==> config.mk <==
export PLATFORM = ihp-sg13g2
export DESIGN_NAME = io_ctrl
export DESIGN_NICKNAME = d
export VERILOG_FILES = /design/src/rtl/io_map_pkg.sv /design/src/rtl/read_ack_fsm.sv /design/src/rtl/io_ctrl.sv
export SDC_FILE = /design/constraint.sdc
export NUM_CORES = 1
export LEC_CHECK = 0
export BUFFER_PORTS_ARGS = -buffer_cell sg13g2_buf_2
export CAP_MARGIN = 20
export CELL_PAD_IN_SITES_DETAIL_PLACEMENT = 0
export CELL_PAD_IN_SITES_GLOBAL_PLACEMENT = 1
export CORE_UTILIZATION = 30
export CTS_CLUSTER_SIZE = 8
export DETAILED_ROUTE_END_ITERATION = 6
export GPL_TIMING_DRIVEN = 0
export PLACE_DENSITY = 0.82
export SLEW_MARGIN = 20
export SYNTH_ARGS = -nofsm -noshare
export SYNTH_HDL_FRONTEND = slang
export SYNTH_SLANG_ARGS = --single-unit
==> constraint.sdc <==
create_clock -name clk -period 2.25 [get_ports clk]
set_clock_uncertainty 0.2 [all_clocks]
set_input_delay 0.675 -clock clk [delete_from_list [all_inputs] [get_ports clk]]
set_output_delay 0.675 -clock clk [all_outputs]
set_load 0.02 [all_outputs]
==> src/rtl/io_map_pkg.sv <==
// Memory map, data widths and ack FSM state encoding for the bird I/O controller.
package io_map_pkg;

  localparam int unsigned ADDR_W = 16;
  localparam int unsigned DATA_W = 16;

  localparam logic [ADDR_W-1:0] BEGINMEM   = 16'h0000;
  localparam logic [ADDR_W-1:0] ENDMEM     = 16'h01ff;
  localparam logic [ADDR_W-1:0] KEYPAD     = 16'h0900;
  localparam logic [ADDR_W-1:0] KEYPAD_ST  = KEYPAD + 16'd1;
  localparam logic [ADDR_W-1:0] SEVENSEG   = 16'h0b00;
  localparam logic [ADDR_W-1:0] TIMER      = 16'h0c00;
  localparam logic [ADDR_W-1:0] TIMER_ST   = TIMER + 16'd1;
  localparam logic [ADDR_W-1:0] BUTTON     = 16'h0d00;
  localparam logic [DATA_W-1:0] DEFAULT_RD = 16'hf345;

  typedef enum logic [1:0] {
    IDLE = 2'd0,
    ACK  = 2'd1,
    WAIT = 2'd2
  } ack_state_e;

endpackage

==> src/rtl/read_ack_fsm.sv <==
// One registered ack pulse per read access; held accesses do not re-trigger.
module read_ack_fsm
  import io_map_pkg::*;
(
  input  logic clk,
  input  logic reset,
  input  logic hit,
  output logic ack
);

  ack_state_e state_q;
  ack_state_e state_d;
  logic       ack_d;
  // Previous hit; reset high so an access already present at reset release
  // is not mistaken for a fresh one.
  logic       hit_q;

  // State, ack and hit history registers.
  always_ff @(posedge clk or posedge reset) begin
    if (reset) begin
      state_q <= IDLE;
      ack     <= 1'b0;
      hit_q   <= 1'b1;
    end else begin
      state_q <= state_d;
      ack     <= ack_d;
      hit_q   <= hit;
    end
  end

  // Next state; ack is high exactly while the registered state is ACK.
  always_comb begin
    state_d = state_q;
    ack_d   = 1'b0;
    case (state_q)
      IDLE: begin
        if (hit && !hit_q) begin
          state_d = ACK;
          ack_d   = 1'b1;
        end
      end
      ACK:     state_d = hit ? WAIT : IDLE;
      WAIT:    if (!hit) state_d = IDLE;
      default: state_d = IDLE;
    endcase
  end

endmodule

==> src/rtl/io_ctrl.sv <==
// Memory-mapped I/O controller: address decode, read mux, ack pulses,
// display latch and sticky pushbutton event register.
module io_ctrl
  import io_map_pkg::*;
(
  input  logic        clk,
  input  logic        reset,
  input  logic [15:0] address,
  input  logic [15:0] cpu_wdata,
  input  logic        memwt,
  output logic [15:0] cpu_rdata,
  input  logic [15:0] mem_rdata,
  output logic        mem_we,
  input  logic [15:0] kp_keyout,
  output logic        kp_ack,
  output logic        kp_statusordata,
  input  logic [15:0] tm_timeout,
  output logic        tm_ack,
  output logic        tm_statusordata,
  output logic [15:0] seg_data,
  input  logic        pushbutton
);

  logic in_ram;
  logic kp_hit;
  logic tm_hit;
  logic btn_hit;
  logic btn_ack;
  logic sync1;
  logic sync2;
  logic sync_prev;
  logic btn_fall;
  logic btn_pend;

  // Address decode; RAM range check by offset so it holds for any base.
  always_comb begin
    in_ram          = ADDR_W'(address - BEGINMEM) <= ADDR_W'(ENDMEM - BEGINMEM);
    kp_hit          = (address == KEYPAD) && !memwt;
    tm_hit          = (address == TIMER)  && !memwt;
    btn_hit         = (address == BUTTON) && !memwt;
    mem_we          = memwt && in_ram;
    kp_statusordata = (address == KEYPAD_ST);
    tm_statusordata = (address == TIMER_ST);
    btn_fall        = sync_prev && !sync2;
  end

  // CPU read-data mux.
  always_comb begin
    cpu_rdata = DEFAULT_RD;
    if (in_ram)
      cpu_rdata = mem_rdata;
    else if ((address == KEYPAD) || (address == KEYPAD_ST))
      cpu_rdata = kp_keyout;
    else if ((address == TIMER) || (address == TIMER_ST))
      cpu_rdata = tm_timeout;
    else if (address == BUTTON)
      cpu_rdata = {(DATA_W-1)'(0), btn_pend};
  end

  // Seven-segment display latch.
  always_ff @(posedge clk or posedge reset) begin
    if (reset)
      seg_data <= '0;
    else if (memwt && (address == SEVENSEG))
      seg_data <= cpu_wdata;
  end

  // Pushbutton synchronizer and previous-sample stage (idle level is high).
  always_ff @(posedge clk or posedge reset) begin
    if (reset) begin
      sync1     <= 1'b1;
      sync2     <= 1'b1;
      sync_prev <= 1'b1;
    end else begin
      sync1     <= pushbutton;
      sync2     <= sync1;
      sync_prev <= sync2;
    end
  end

  // Sticky button event; a new press beats a simultaneous read-clear.
  always_ff @(posedge clk or posedge reset) begin
    if (reset)
      btn_pend <= 1'b0;
    else if (btn_fall)
      btn_pend <= 1'b1;
    else if (btn_ack)
      btn_pend <= 1'b0;
  end

  read_ack_fsm u_kp_ack  (.clk(clk), .reset(reset), .hit(kp_hit),  .ack(kp_ack));
  read_ack_fsm u_tm_ack  (.clk(clk), .reset(reset), .hit(tm_hit),  .ack(tm_ack));
  read_ack_fsm u_btn_ack (.clk(clk), .reset(reset), .hit(btn_hit), .ack(btn_ack));

endmodule

==> results.md, run 1 <==
- Routed length per placed instance: approximately 27 µm
- Hold-fix buffers, CTS: 0
- Root buf cell: buf_4
- Non-Filler Instances: 330
- Num Clock Sinks: 32
- Antenna-violating nets left: 0
- Core area: 9910 µm²
- Final setup viols: 19
- Pwr/cell area: ~230 nW/µm²
- CP Data Required Time: 1.37 ns
- Leak: 352 nW
- Status: finished, violations left
- Fin nets: 416
- Crit path max-delay cell type: or4_1
- Die area: 18600 µm²
- Layout cell share with drive strength beyond 1: 0.488
- Final hold violations: 1
- Max-cap violations: 0
- Clock Power Share: 0.242
- GR Util All Layers: 0.0643
- Die H: 136 µm
- Main combinational cell family by area after synthesis: simple AND/OR/NAND/NOR gates
- Netlist Area Pre-Place: 3090 µm²
- Int Pwr: between 0.0009 and 0.001 W
- Clock-pin slew on the worst setup and hold paths: 0.04 ns
- Starting DRC count in detailed routing: 85
- RSZ-0062 raised after global routing: true
- Net switching power: between 0.00015 and 0.0002 W
- Worst path most repeated cell: buf_16
- Die Wd: 136 µm
- Post-route DRC: 0
- CP startpoint kind: input pin
- Sequential area share after synthesis: 0.508
- Synthesized net count: 257
- Fillers: 595
- Simple-gate share of the synthesized area: 0.267
- 1st-pass router iterations: 4
- Row Count: 26
- Worst-Skew Late Latency: 0.22 ns
- Warnings from Yosys: 1
- Largest net degree at the start of global routing: 9
- Hold/Removal Path Class: reg2reg
- Place WS: -0.762 ns
- Syn_area_per_cell: 17.8 µm²
- Largest area contributor in the synthesized netlist: dfrbpq_1
- Tightest Pin Transition: 0.232 ns
- Metal3 wire length: between 3000 and 4000 µm
- Num ports: 121
- Post-route minimum period: 2.62 ns
- Routed WL: 8930 µm
- Worst Path Max Fanout: 8
- Compound-Gate Fraction of Synth Area: 0.0482
- Synth cell types: 27
- Crit end category: output port
- Placed cell count: 306
- DPL Wire Length: 7160 µm
- Pins Over Slew Limit: 0
- Setup WS post-layout: -0.366 ns
- H-tree Lvls: 3
- Synth top area share: 0.508
- Metal2 Wirelength: about 4900 µm
- Cells after synthesis: 173
- Switching Share: 0.143
- Sequential power share: 0.682
- Initial antenna violation count: 0
- Delay of the slowest critical-path stage: between 0.2 and 0.25 ns
- CTS tree: done
- Comb power frac: 0.076
- Failing checks: hold timing, setup timing
- Worst slew margin: 0.908
- TAP cells: 0
- IO buf count: 120
- Num CTS Buffers: 9
- CP Data Arrival Time: 1.74 ns
- Max Fclk: 382 MHz
- CTS Buffer Depth: 2
- Metal4 Routed Length: ~110 µm
- CP Class: in2out
- Mux share of post-synthesis cell area: 0.0941
- XOR/XNOR Fraction of Synth Area: 0.0141
- GP Congestion: 0.591
- Vias: ~1.7k
- Tcrit/Tclk final: 1.16
- First-pass GRT wire length: 12900 µm
- Syn-to-layout area delta: 56.3%
- Worst hold margin: -0.000855 ns
- N_diodes: 0
- Peak supply drop: 0.00216 V
- Cell Chain, Critical Path: buf_8, or4_1, nor4_2, buf_8, buf_16, buf_16, buf_16, nand4_1, nand3_1, buf_2
- Synth top area cells: dfrbpq_1, mux2_1, nand3_1, a221oi_1, nand2_1
- Seq cells post-synth: 32
- Post-DR vias/cell: 5.30
- Vias in the first global route: 1912
- Max-fanout violation count: 0
- Initial Util: 0.312
- Remaining Overflow, GRT: 0
synthesized netlist by cell type:
| cell | n |
|---|---|
| or2_1 | 1 |
| nand2_1 | 18 |
| and3_2 | 1 |
| or4_1 | 3 |
| nor4_2 | 2 |
| buf_4 | 1 |
| mux2_1 | 16 |
| inv_1 | 16 |
| dfrbpq_1 | 32 |
| buf_8 | 3 |
| xnor2_1 | 2 |
| a221oi_1 | 9 |
| nor3_2 | 2 |
| nand2b_1 | 3 |
| and3_1 | 2 |
| nor2_1 | 16 |
| nor4_1 | 5 |
| nand3_1 | 16 |
| nor2b_1 | 1 |
| nand4_1 | 10 |
| and4_1 | 2 |
| xor2_1 | 1 |
| and2_1 | 4 |
| a21oi_1 | 1 |
| o21ai_1 | 1 |
| buf_1 | 3 |
| buf_2 | 2 |
state kept, by name (all words and copies together) (netlist names):
signal and flops:
u_tm_ack.ack 1, seg_data 16, u_kp_ack.ack 1, sync_prev 1, sync2 1, u_btn_ack.hit_q 1
sync1 1, u_kp_ack.state_q 2, u_kp_ack.hit_q 1, u_btn_ack.state_q 2, u_tm_ack.hit_q 1, btn_pend 1
u_btn_ack.ack 1, u_tm_ack.state_q 2
power groups by stage:
stage | clock network, W | logic [W] | registers, W
6_report | 0.000270 | 0.0000845 | 0.000759
4_1_cts | 0.000273 | 0.0000808 | 0.000759
3_3_place_gp | 0 | 0.0000727 | 0.000768
2_1_floorplan | 0 | 0.0000188 | 0.000767
3_5_place_dp | 0 | 0.0000777 | 0.000767
5_1_grt | 0.000299 | 0.0000920 | 0.000758
critical path, delay by kind of cell:
family,cells,cell delay (ns)
buffers and inverters,6,0.49
AND/OR/NAND/NOR,4,0.57
cells by family (layout without fill, tap and decap cells):
kind of cell	after synthesis	after routing
and+or+nand+nor	86	86
xor gates and xnor gates	3	3
DFF	32	32
AOI/OAI and AO/OA	11	11
buffers and inverters	25	182
muxes	16	16
routing by layer:
layer | vias to the layer above | global-route usage | share of wire
Metal4 | 0 | 0 | 0.012
Metal1 | 956 | - | -
Metal2 | 779 | 0.164 | 0.55
Metal3 | 14 | 0.100 | 0.44
Metal5 | - | 0 | 0
area by class of cell:
cell class                 instances  area, µm²  share of cell area
multi-input combinational        116       1350               0.280
timing repair buffer             150       1540               0.320
sequential                        32       1570               0.325
inverter                          16       87.1              0.0181
clock buffer                       9        131              0.0271
buffer                             7        145              0.0301
final timing paths:
path                                                       from                        to  slack [ns]  cells after the start
worst max-delay path                                 address[6]             cpu_rdata[11]       -0.37                     10
worst min-delay path                            sync1$_DFF_PP1_           sync2$_DFF_PP1_     -0.0009                      0
worst max register to register  u_tm_ack.state_q[0]$_DFFE_PP0P_    u_tm_ack.ack$_DFF_PP0_        1.43                      3
worst min register to register                  sync1$_DFF_PP1_           sync2$_DFF_PP1_     -0.0009                      0
max in group asynchronous                                 reset  seg_data[11]$_DFFE_PP0P_        0.71                      5
min in group asynchronous                                 reset  seg_data[13]$_DFFE_PP0P_        0.60                      3
metrics by stage:
stage	hold WS [ns]	total power (W)	TNS, ns	utilization	area, µm²
after floorplan	-0.0164	0.000786	-2.05	-	3140
after global placement	-0.0140	0.000840	-6.79	0.427	4230
after detailed placement	-0.0120	0.000845	-12.33	0.437	4330
after CTS	0.00125	0.00111	-7.19	0.483	4780
after global routing	0.00184	0.00115	-7.51	0.487	4820
final	-0.000855	0.00111	-6.07	0.487	4820
layout by cell type (no fill, tap or decap), drive strengths merged, types with 3 or more instances in the layout:
cell type | netlist | final
dfrbpq | 32 | 32
nor4 | 7 | 7
mux2 | 16 | 16
or4 | 3 | 3
and3 | 3 | 3
nor2 | 16 | 16
nand3 | 16 | 16
inv | 16 | 16
nand2 | 18 | 18
nand4 | 10 | 10
a221oi | 9 | 9
nand2b | 3 | 3
and2 | 4 | 4
buf | 9 | 166
what timing repair did:
item,in CTS,in global routing
pin swaps,19,9
setup buffers,23,6
endpoints found under the setup margin,19,22
resized for setup,26,10
cloned,0,0
(Power assumes the default switching activity.)
==> inputs of run 2 (changes only) <==
--- a/config.mk
+++ b/config.mk
@@ -13,7 +13,7 @@
 export CTS_CLUSTER_SIZE = 8
 export DETAILED_ROUTE_END_ITERATION = 6
 export GPL_TIMING_DRIVEN = 0
-export PLACE_DENSITY = 0.82
+export PLACE_DENSITY = 0.78
 export SLEW_MARGIN = 20
 export SYNTH_ARGS = -nofsm -noshare
 export SYNTH_HDL_FRONTEND = slang
==> results.md, run 2 (synthesis gave the netlist of run 1 again) <==
- Crit path from: address[15]
- Reg with most FFs: seg_data
- Max-cap violations: 0
- Int Pwr: 0.000953 W
- Tightest Pin Transition: between 0.2 and 0.3 ns
- Num Clock Sinks: 32
- Pins Over Slew Limit: 0
- Remaining Overflow, GRT: 0
- Fillers: 605
- CP startpoint kind: input pin
- Pwr/cell area: 236 nW/µm²
- Routed WL: 8630 µm
- H-tree Lvls: 3
- Die Wd: between 100 and 150 µm
- Reg-to-Reg Start: u_tm_ack.state_q[0]$_DFFE_PP0P_
- Num CTS Buffers: 9
- Metal4 Routed Length: between 50 and 60 µm
- Comb power frac: 0.074
- Failing checks: setup timing
- Final Power: between 0.001 and 0.0015 W
- Post-DR vias/cell: 5.26
- Worst hold margin: 0.00214 ns
- IO buf count: between 100 and 150
- CTS Buffer Depth: 2
- CP Data Required Time: 1.37 ns
- Area occupied by multi-input gates: 1320 µm²
- Tcrit/Tclk final: 1.16
- Worst Path Max Fanout: 8
- Max FFs per register: 16
- Syn-to-layout area delta: 52.1%
- Fin area: 4700 µm²
- Fin nets: 409
- Register area: 1570 µm²
- Hold/Removal Path Class: reg2reg
- Row Count: 26
- N_diodes: 0
- TAP cells: 0
- DPL Wire Length: 7190 µm
- GR Util All Layers: 0.0636
- Routed length per placed instance: 26.7 µm
- Max-fanout violation count: 0
- RSZ-0062 raised after global routing: true
- Vias in the first global route: 1889
- R2R cell count: 3
- Final setup viols: 19
- Leak: 358 nW
- Clock Power Share: 0.241
- Core area: 9910 µm²
- Max Fclk: 383 MHz
- Final hold violations: 0
- Worst slew margin: 0.897
- Sequential power share: 0.685
- Root buf cell: buf_4
- Initial Util: 0.312
- 1st-pass router iterations: 4
- Placed standard-cell area: 4330 µm²
- Metal2 Wirelength: 4600 µm
- Metal3 wire length: 3980 µm
- Setup WS post-layout: -0.360 ns
- First-pass GRT wire length: between 10000 and 15000 µm
- Worst Setup EP: cpu_rdata[2]
- Layout cell share with drive strength beyond 1: 0.471
- Reg2reg end: u_tm_ack.ack$_DFF_PP0_
- Place WS: -0.797 ns
- CP Data Arrival Time: 1.74 ns
- Vias: approximately 1.7k
- Die area: between 15000 and 20000 µm²
- Worst-Skew Late Latency: around 0.21 ns
- Peak supply drop: slightly below 0.003 V
- Starting DRC count in detailed routing: just under 80
- Switching Share: 0.140
- CTS tree: done
- Commonest cells after routing, fill and taps aside: buf_2, dfrbpq_1, nand2_1, buf_1
- Clock-pin slew on the worst setup and hold paths: 0.04 ns
- Antenna-violating nets left: 0
- CP Class: in2out
- Post-route minimum period: 2.61 ns
- GP Congestion: 0.590
- Largest net degree at the start of global routing: 9
- Status: finished, violations left
- Post-route DRC: 0
- Crit end category: output port
- Setup slack, reg-to-reg: 1.46 ns
- Most common cell after layout, fill and taps aside: buf_2
- Setup TNS: -6.20 ns
- Net switching power: 0.000156 W
- Hold-fix buffers, CTS: 0
- Die H: 136 µm
- Num ports: 121
- Initial antenna violation count: 0
## run 2: cell types whose count changed in the layout (fill, tap and decap cells not counted)
cell    before  now
nor4_2       5    2
buf_1       19   17
buf_2      120  118
nor4_1       2    5
buf_4       12   11
and2_2       4    3
buf_8       12   10
and2_1       0    1
## run 2: metal layers
layer	GRT usage	part of all wire	vias to the layer above
Metal2	0.152	0.53	744
Metal4	0	0.0060	0
Metal1	-	-	940
Metal5	0	0	-
Metal3	0.107	0.46	14
## run 2: cell type report
cell class,instances,area share
sequential,32,0.334
timing repair buffer,143,0.309
multi-input combinational,116,0.280
buffer,7,0.0309
clock buffer,9,0.0278
inverter,16,0.0185
## run 2: repair_timing
item / 4_1_cts / 5_1_grt
pin swaps: 16 / 5
endpoints found under the hold margin: 0 / 0
setup buffers: 9 / 3
setup endpoints to repair: 19 / 19
resized for setup: 20 / 5
## run 2: metrics by stage
| stage | utilization | instances |
|---|---|---|
| final | 0.474 | 323 |
| after global routing | 0.474 | 323 |
| after CTS | 0.469 | 321 |
| after detailed placement | 0.437 | 306 |
| after global placement | 0.427 | 293 |
| after floorplan | - | 173 |
## run 2: worst min path at each step
stage          slack [ns]         endpoint            start  cells past startpoint
6_report            0.002  sync2$_DFF_PP1_  sync1$_DFF_PP1_                      0
3_5_place_dp       -0.009  sync2$_DFF_PP1_  sync1$_DFF_PP1_                      0
2_1_floorplan       -0.02  sync2$_DFF_PP1_  sync1$_DFF_PP1_                      0
3_3_place_gp        -0.01  sync2$_DFF_PP1_  sync1$_DFF_PP1_                      0
4_1_cts             0.005  sync2$_DFF_PP1_  sync1$_DFF_PP1_                      0
5_1_grt              0.01  sync2$_DFF_PP1_  sync1$_DFF_PP1_                      0
## run 2: power groups by stage
stage	logic (W)	clock network, W	registers (W)
4_1_cts	0.0000807	0.000275	0.000759
6_report	0.0000821	0.000267	0.000759
3_3_place_gp	0.0000727	0	0.000768
2_1_floorplan	0.0000188	0	0.000767
3_5_place_dp	0.0000774	0	0.000767
5_1_grt	0.0000895	0.000297	0.000759
## run 2: worst max-delay path: stages
cell and delay, ns:
buf_8 0.06, or4_1 0.28, nor3_2 0.24, and2_2 0.19, buf_8 0.09, a221oi_1 0.08, buf_2 0.12
==> inputs of run 3 (changes only) <==
--- a/config.mk
+++ b/config.mk
@@ -5,16 +5,17 @@
 export SDC_FILE = /design/constraint.sdc
 export NUM_CORES = 1
 export LEC_CHECK = 0
-export BUFFER_PORTS_ARGS = -buffer_cell sg13g2_buf_2
 export CAP_MARGIN = 20
 export CELL_PAD_IN_SITES_DETAIL_PLACEMENT = 0
 export CELL_PAD_IN_SITES_GLOBAL_PLACEMENT = 1
-export CORE_UTILIZATION = 30
+export CORE_UTILIZATION = 42
 export CTS_CLUSTER_SIZE = 8
 export DETAILED_ROUTE_END_ITERATION = 6
+export DONT_BUFFER_PORTS = 1
 export GPL_TIMING_DRIVEN = 0
 export PLACE_DENSITY = 0.78
 export SLEW_MARGIN = 20
 export SYNTH_ARGS = -nofsm -noshare
 export SYNTH_HDL_FRONTEND = slang
+export SYNTH_HIERARCHICAL = 1
 export SYNTH_SLANG_ARGS = --single-unit
==> results.md, run 3 <==
- Max Fclk: 416 MHz
- Peak supply drop: 0.00147 V
- Synth top area cells: dfrbpq_1, mux2_1, nand3_1, nor3_1, nor4_1
- Starting DRC count in detailed routing: approximately 120
- Num CTS Buffers: 9
- Die area: about 16000 µm²
- Clock-pin slew on the worst setup and hold paths: 0.04 ns
- Hold/Removal Path Class: reg2reg
- Syn_area_per_cell: approximately 16 µm²
- Die H: 126 µm
- Reg with most FFs: seg_data
- Core area: slightly below 8000 µm²
- Placed cell count: 229
- CP delay by family, top: simple AND/OR/NAND/NOR gates
- H-tree Lvls: 3
- Initial Util: 0.444
- Vias: 1609
- Num Clock Sinks: 32
- Synth cell count leaders: dfrbpq_1, nand3_1, nor3_1
- First-pass GRT wire length: 12700 µm
- Root buf cell: buf_4
- Largest net degree at the start of global routing: 10
- Antenna-violating nets left: 0
- Cell Chain, Critical Path: or4_1, or2_1, buf_8, buf_16, buf_16, nor4_2, nor3_2
- Final hold violations: 0
- Cells after synthesis: 215
- Setup WS post-layout: -0.153 ns
- GP Congestion: 0.598
- Leak: around 250 nW
- CP Data Arrival Time: 1.53 ns
- Vias in the first global route: 1827
- Worst-Skew Late Latency: 0.21 ns
- Pwr/cell area: 250 nW/µm²
- Seq cells post-synth: 32
- 1st-pass router iterations: 4
- Post-DR vias/cell: around 6.5
- CP Class: in2out
- WP buf/inv: 3
- Sequential area share after synthesis: 0.448
- Post-route minimum period: 2.40 ns
- Worst Path Max Fanout: 8
- RSZ-0062 raised after global routing: true
- Post-route DRC: 0
- Syn-to-layout area delta: 21.8%
- Num ports: 121
- Synth top area share: 0.448
- Crit path max-delay cell type: or4_1
- Max-fanout violation count: 0
- Max-cap violations: 0
- Max FFs per register: 16
- Fin nets: around 330
- Die Wd: 126 µm
- CTS Buffer Depth: 2
- Row Count: 23
- Largest area contributor in the synthesized netlist: dfrbpq_1
- Status: finished, violations left
- Synth cell types: 29
- CTS tree: done
- Remaining Overflow, GRT: 0
- Commonest cells after routing, fill and taps aside: dfrbpq_1, nand3_1, buf_1, nor4_2, mux2_1
- Layout cell share with drive strength beyond 1: 0.262
- CP Data Required Time: 1.37 ns
- Worst slew margin: 0.901
- Worst path most repeated cell: buf_16
- Tcrit/Tclk final: 1.07
- Final Power: 0.00107 W
- Initial antenna violation count: 0
- Most used DFF post-synth: dfrbpq_1
- IO buf count: 0
- Place WS: -0.372 ns
- Warnings from Yosys: 6
- Synthesized net count: between 200 and 300
- Netlist Area Pre-Place: 3500 µm²
- DPL Wire Length: 6950 µm
- Most common cell after layout, fill and taps aside: dfrbpq_1
- CP startpoint kind: input pin
- Failing checks: setup timing
- TAP cells: 0
- Most frequent cell after synthesis: dfrbpq_1
- Final setup viols: 18
- Tightest Pin Transition: roughly 0.25 ns
- Delay of the slowest critical-path stage: 0.22 ns
- Pins Over Slew Limit: 0
- GR Util All Layers: 0.0735
- Routed length per placed instance: 34.0 µm
- Non-Filler Instances: approximately 250
- Routed WL: between 8000 and 9000 µm
- N_diodes: 0
- Crit end category: output port
[run 3: cell count changes after synthesis, moves of 5 or more]
cell      before  now
nor3_1         0   22
nor4_1         5   16
nand4_1       10    0
nor2_1        16    6
or2_1          1   11
a221oi_1       9    2
buf_1          3   10
nand2_1       18   11
nand3_1       16   22
o21ai_1        1    7
a21oi_1        1    6
nor4_2         2    7
[run 3: stage by stage]
step	hold WS [ns]	setup TNS, ns	cell area [µm²]	util
5_1_grt	0.0196	-3.21	4270	0.541
3_5_place_dp	-0.0130	-5.95	3850	0.489
6_report	0.00483	-2.19	4270	0.541
4_1_cts	0.00661	-2.51	4230	0.536
3_3_place_gp	-0.0150	-2.83	3750	0.476
2_1_floorplan	-0.0164	-0.531	3750	-
[run 3: cells by family (layout without fill, tap and decap cells)]
group	after synthesis	count (layout)	share of synthesized area
XOR/XNOR	3	3	0.0124
multiplexers	16	16	0.0829
AND/OR/NAND/NOR	117	117	0.345
buffers and inverters	31	64	0.0674
flip-flops	32	32	0.448
AO/OA/AOI/OAI	16	16	0.0451
[run 3: path summary, 6_finish.rpt]
path | to | startpoint | slack (ns) | cells past startpoint
worst max-delay path | cpu_rdata[6] | address[2] | -0.15 | 7
worst min-delay path | sync_prev$_DFF_PP1_ | sync2$_DFF_PP1_ | 0.005 | 0
worst max register to register | sync2$_DFF_PP1_ | sync1$_DFF_PP1_ | 1.41 | 1
worst min register to register | sync_prev$_DFF_PP1_ | sync2$_DFF_PP1_ | 0.005 | 0
max in group asynchronous | sync1$_DFF_PP1_ | reset | 0.99 | 3
min in group asynchronous | u_kp_ack/ack$_DFF_PP0_ | reset | 0.46 | 1
[run 3: layer usage]
metal / wire [µm] / share of wire / global-route usage
Metal4: 25 / 0.0030 / 0
Metal3: 3810 / 0.45 / 0.120
Metal2: 4550 / 0.54 / 0.181
Metal5: 45 / 0.0053 / 0
[run 3: cell type report]
class	instances	area, µm²
multi-input cells	152	1870
clock buffers	9	131
flip-flops and latches	32	1570
repair buffers	24	343
inverters	19	125
fillers	446	3620
plain buffers	12	229
[run 3: power by group]
part	switching (W)	internal (W)
clock network	0.000120	0.000146
logic	0.0000257	0.0000161
registers	0.000000463	0.000759
total	0.000147	0.000921
[run 3: timing repair]
item / CTS / global route
setup endpoints to repair: 19 / 19
resized for setup: 23 / 7
pin swaps: 11 / 11
cloned: 0 / 0
hold buffers: 1 / 0
setup buffers: 7 / 2
hold endpoints to repair: 1 / 0
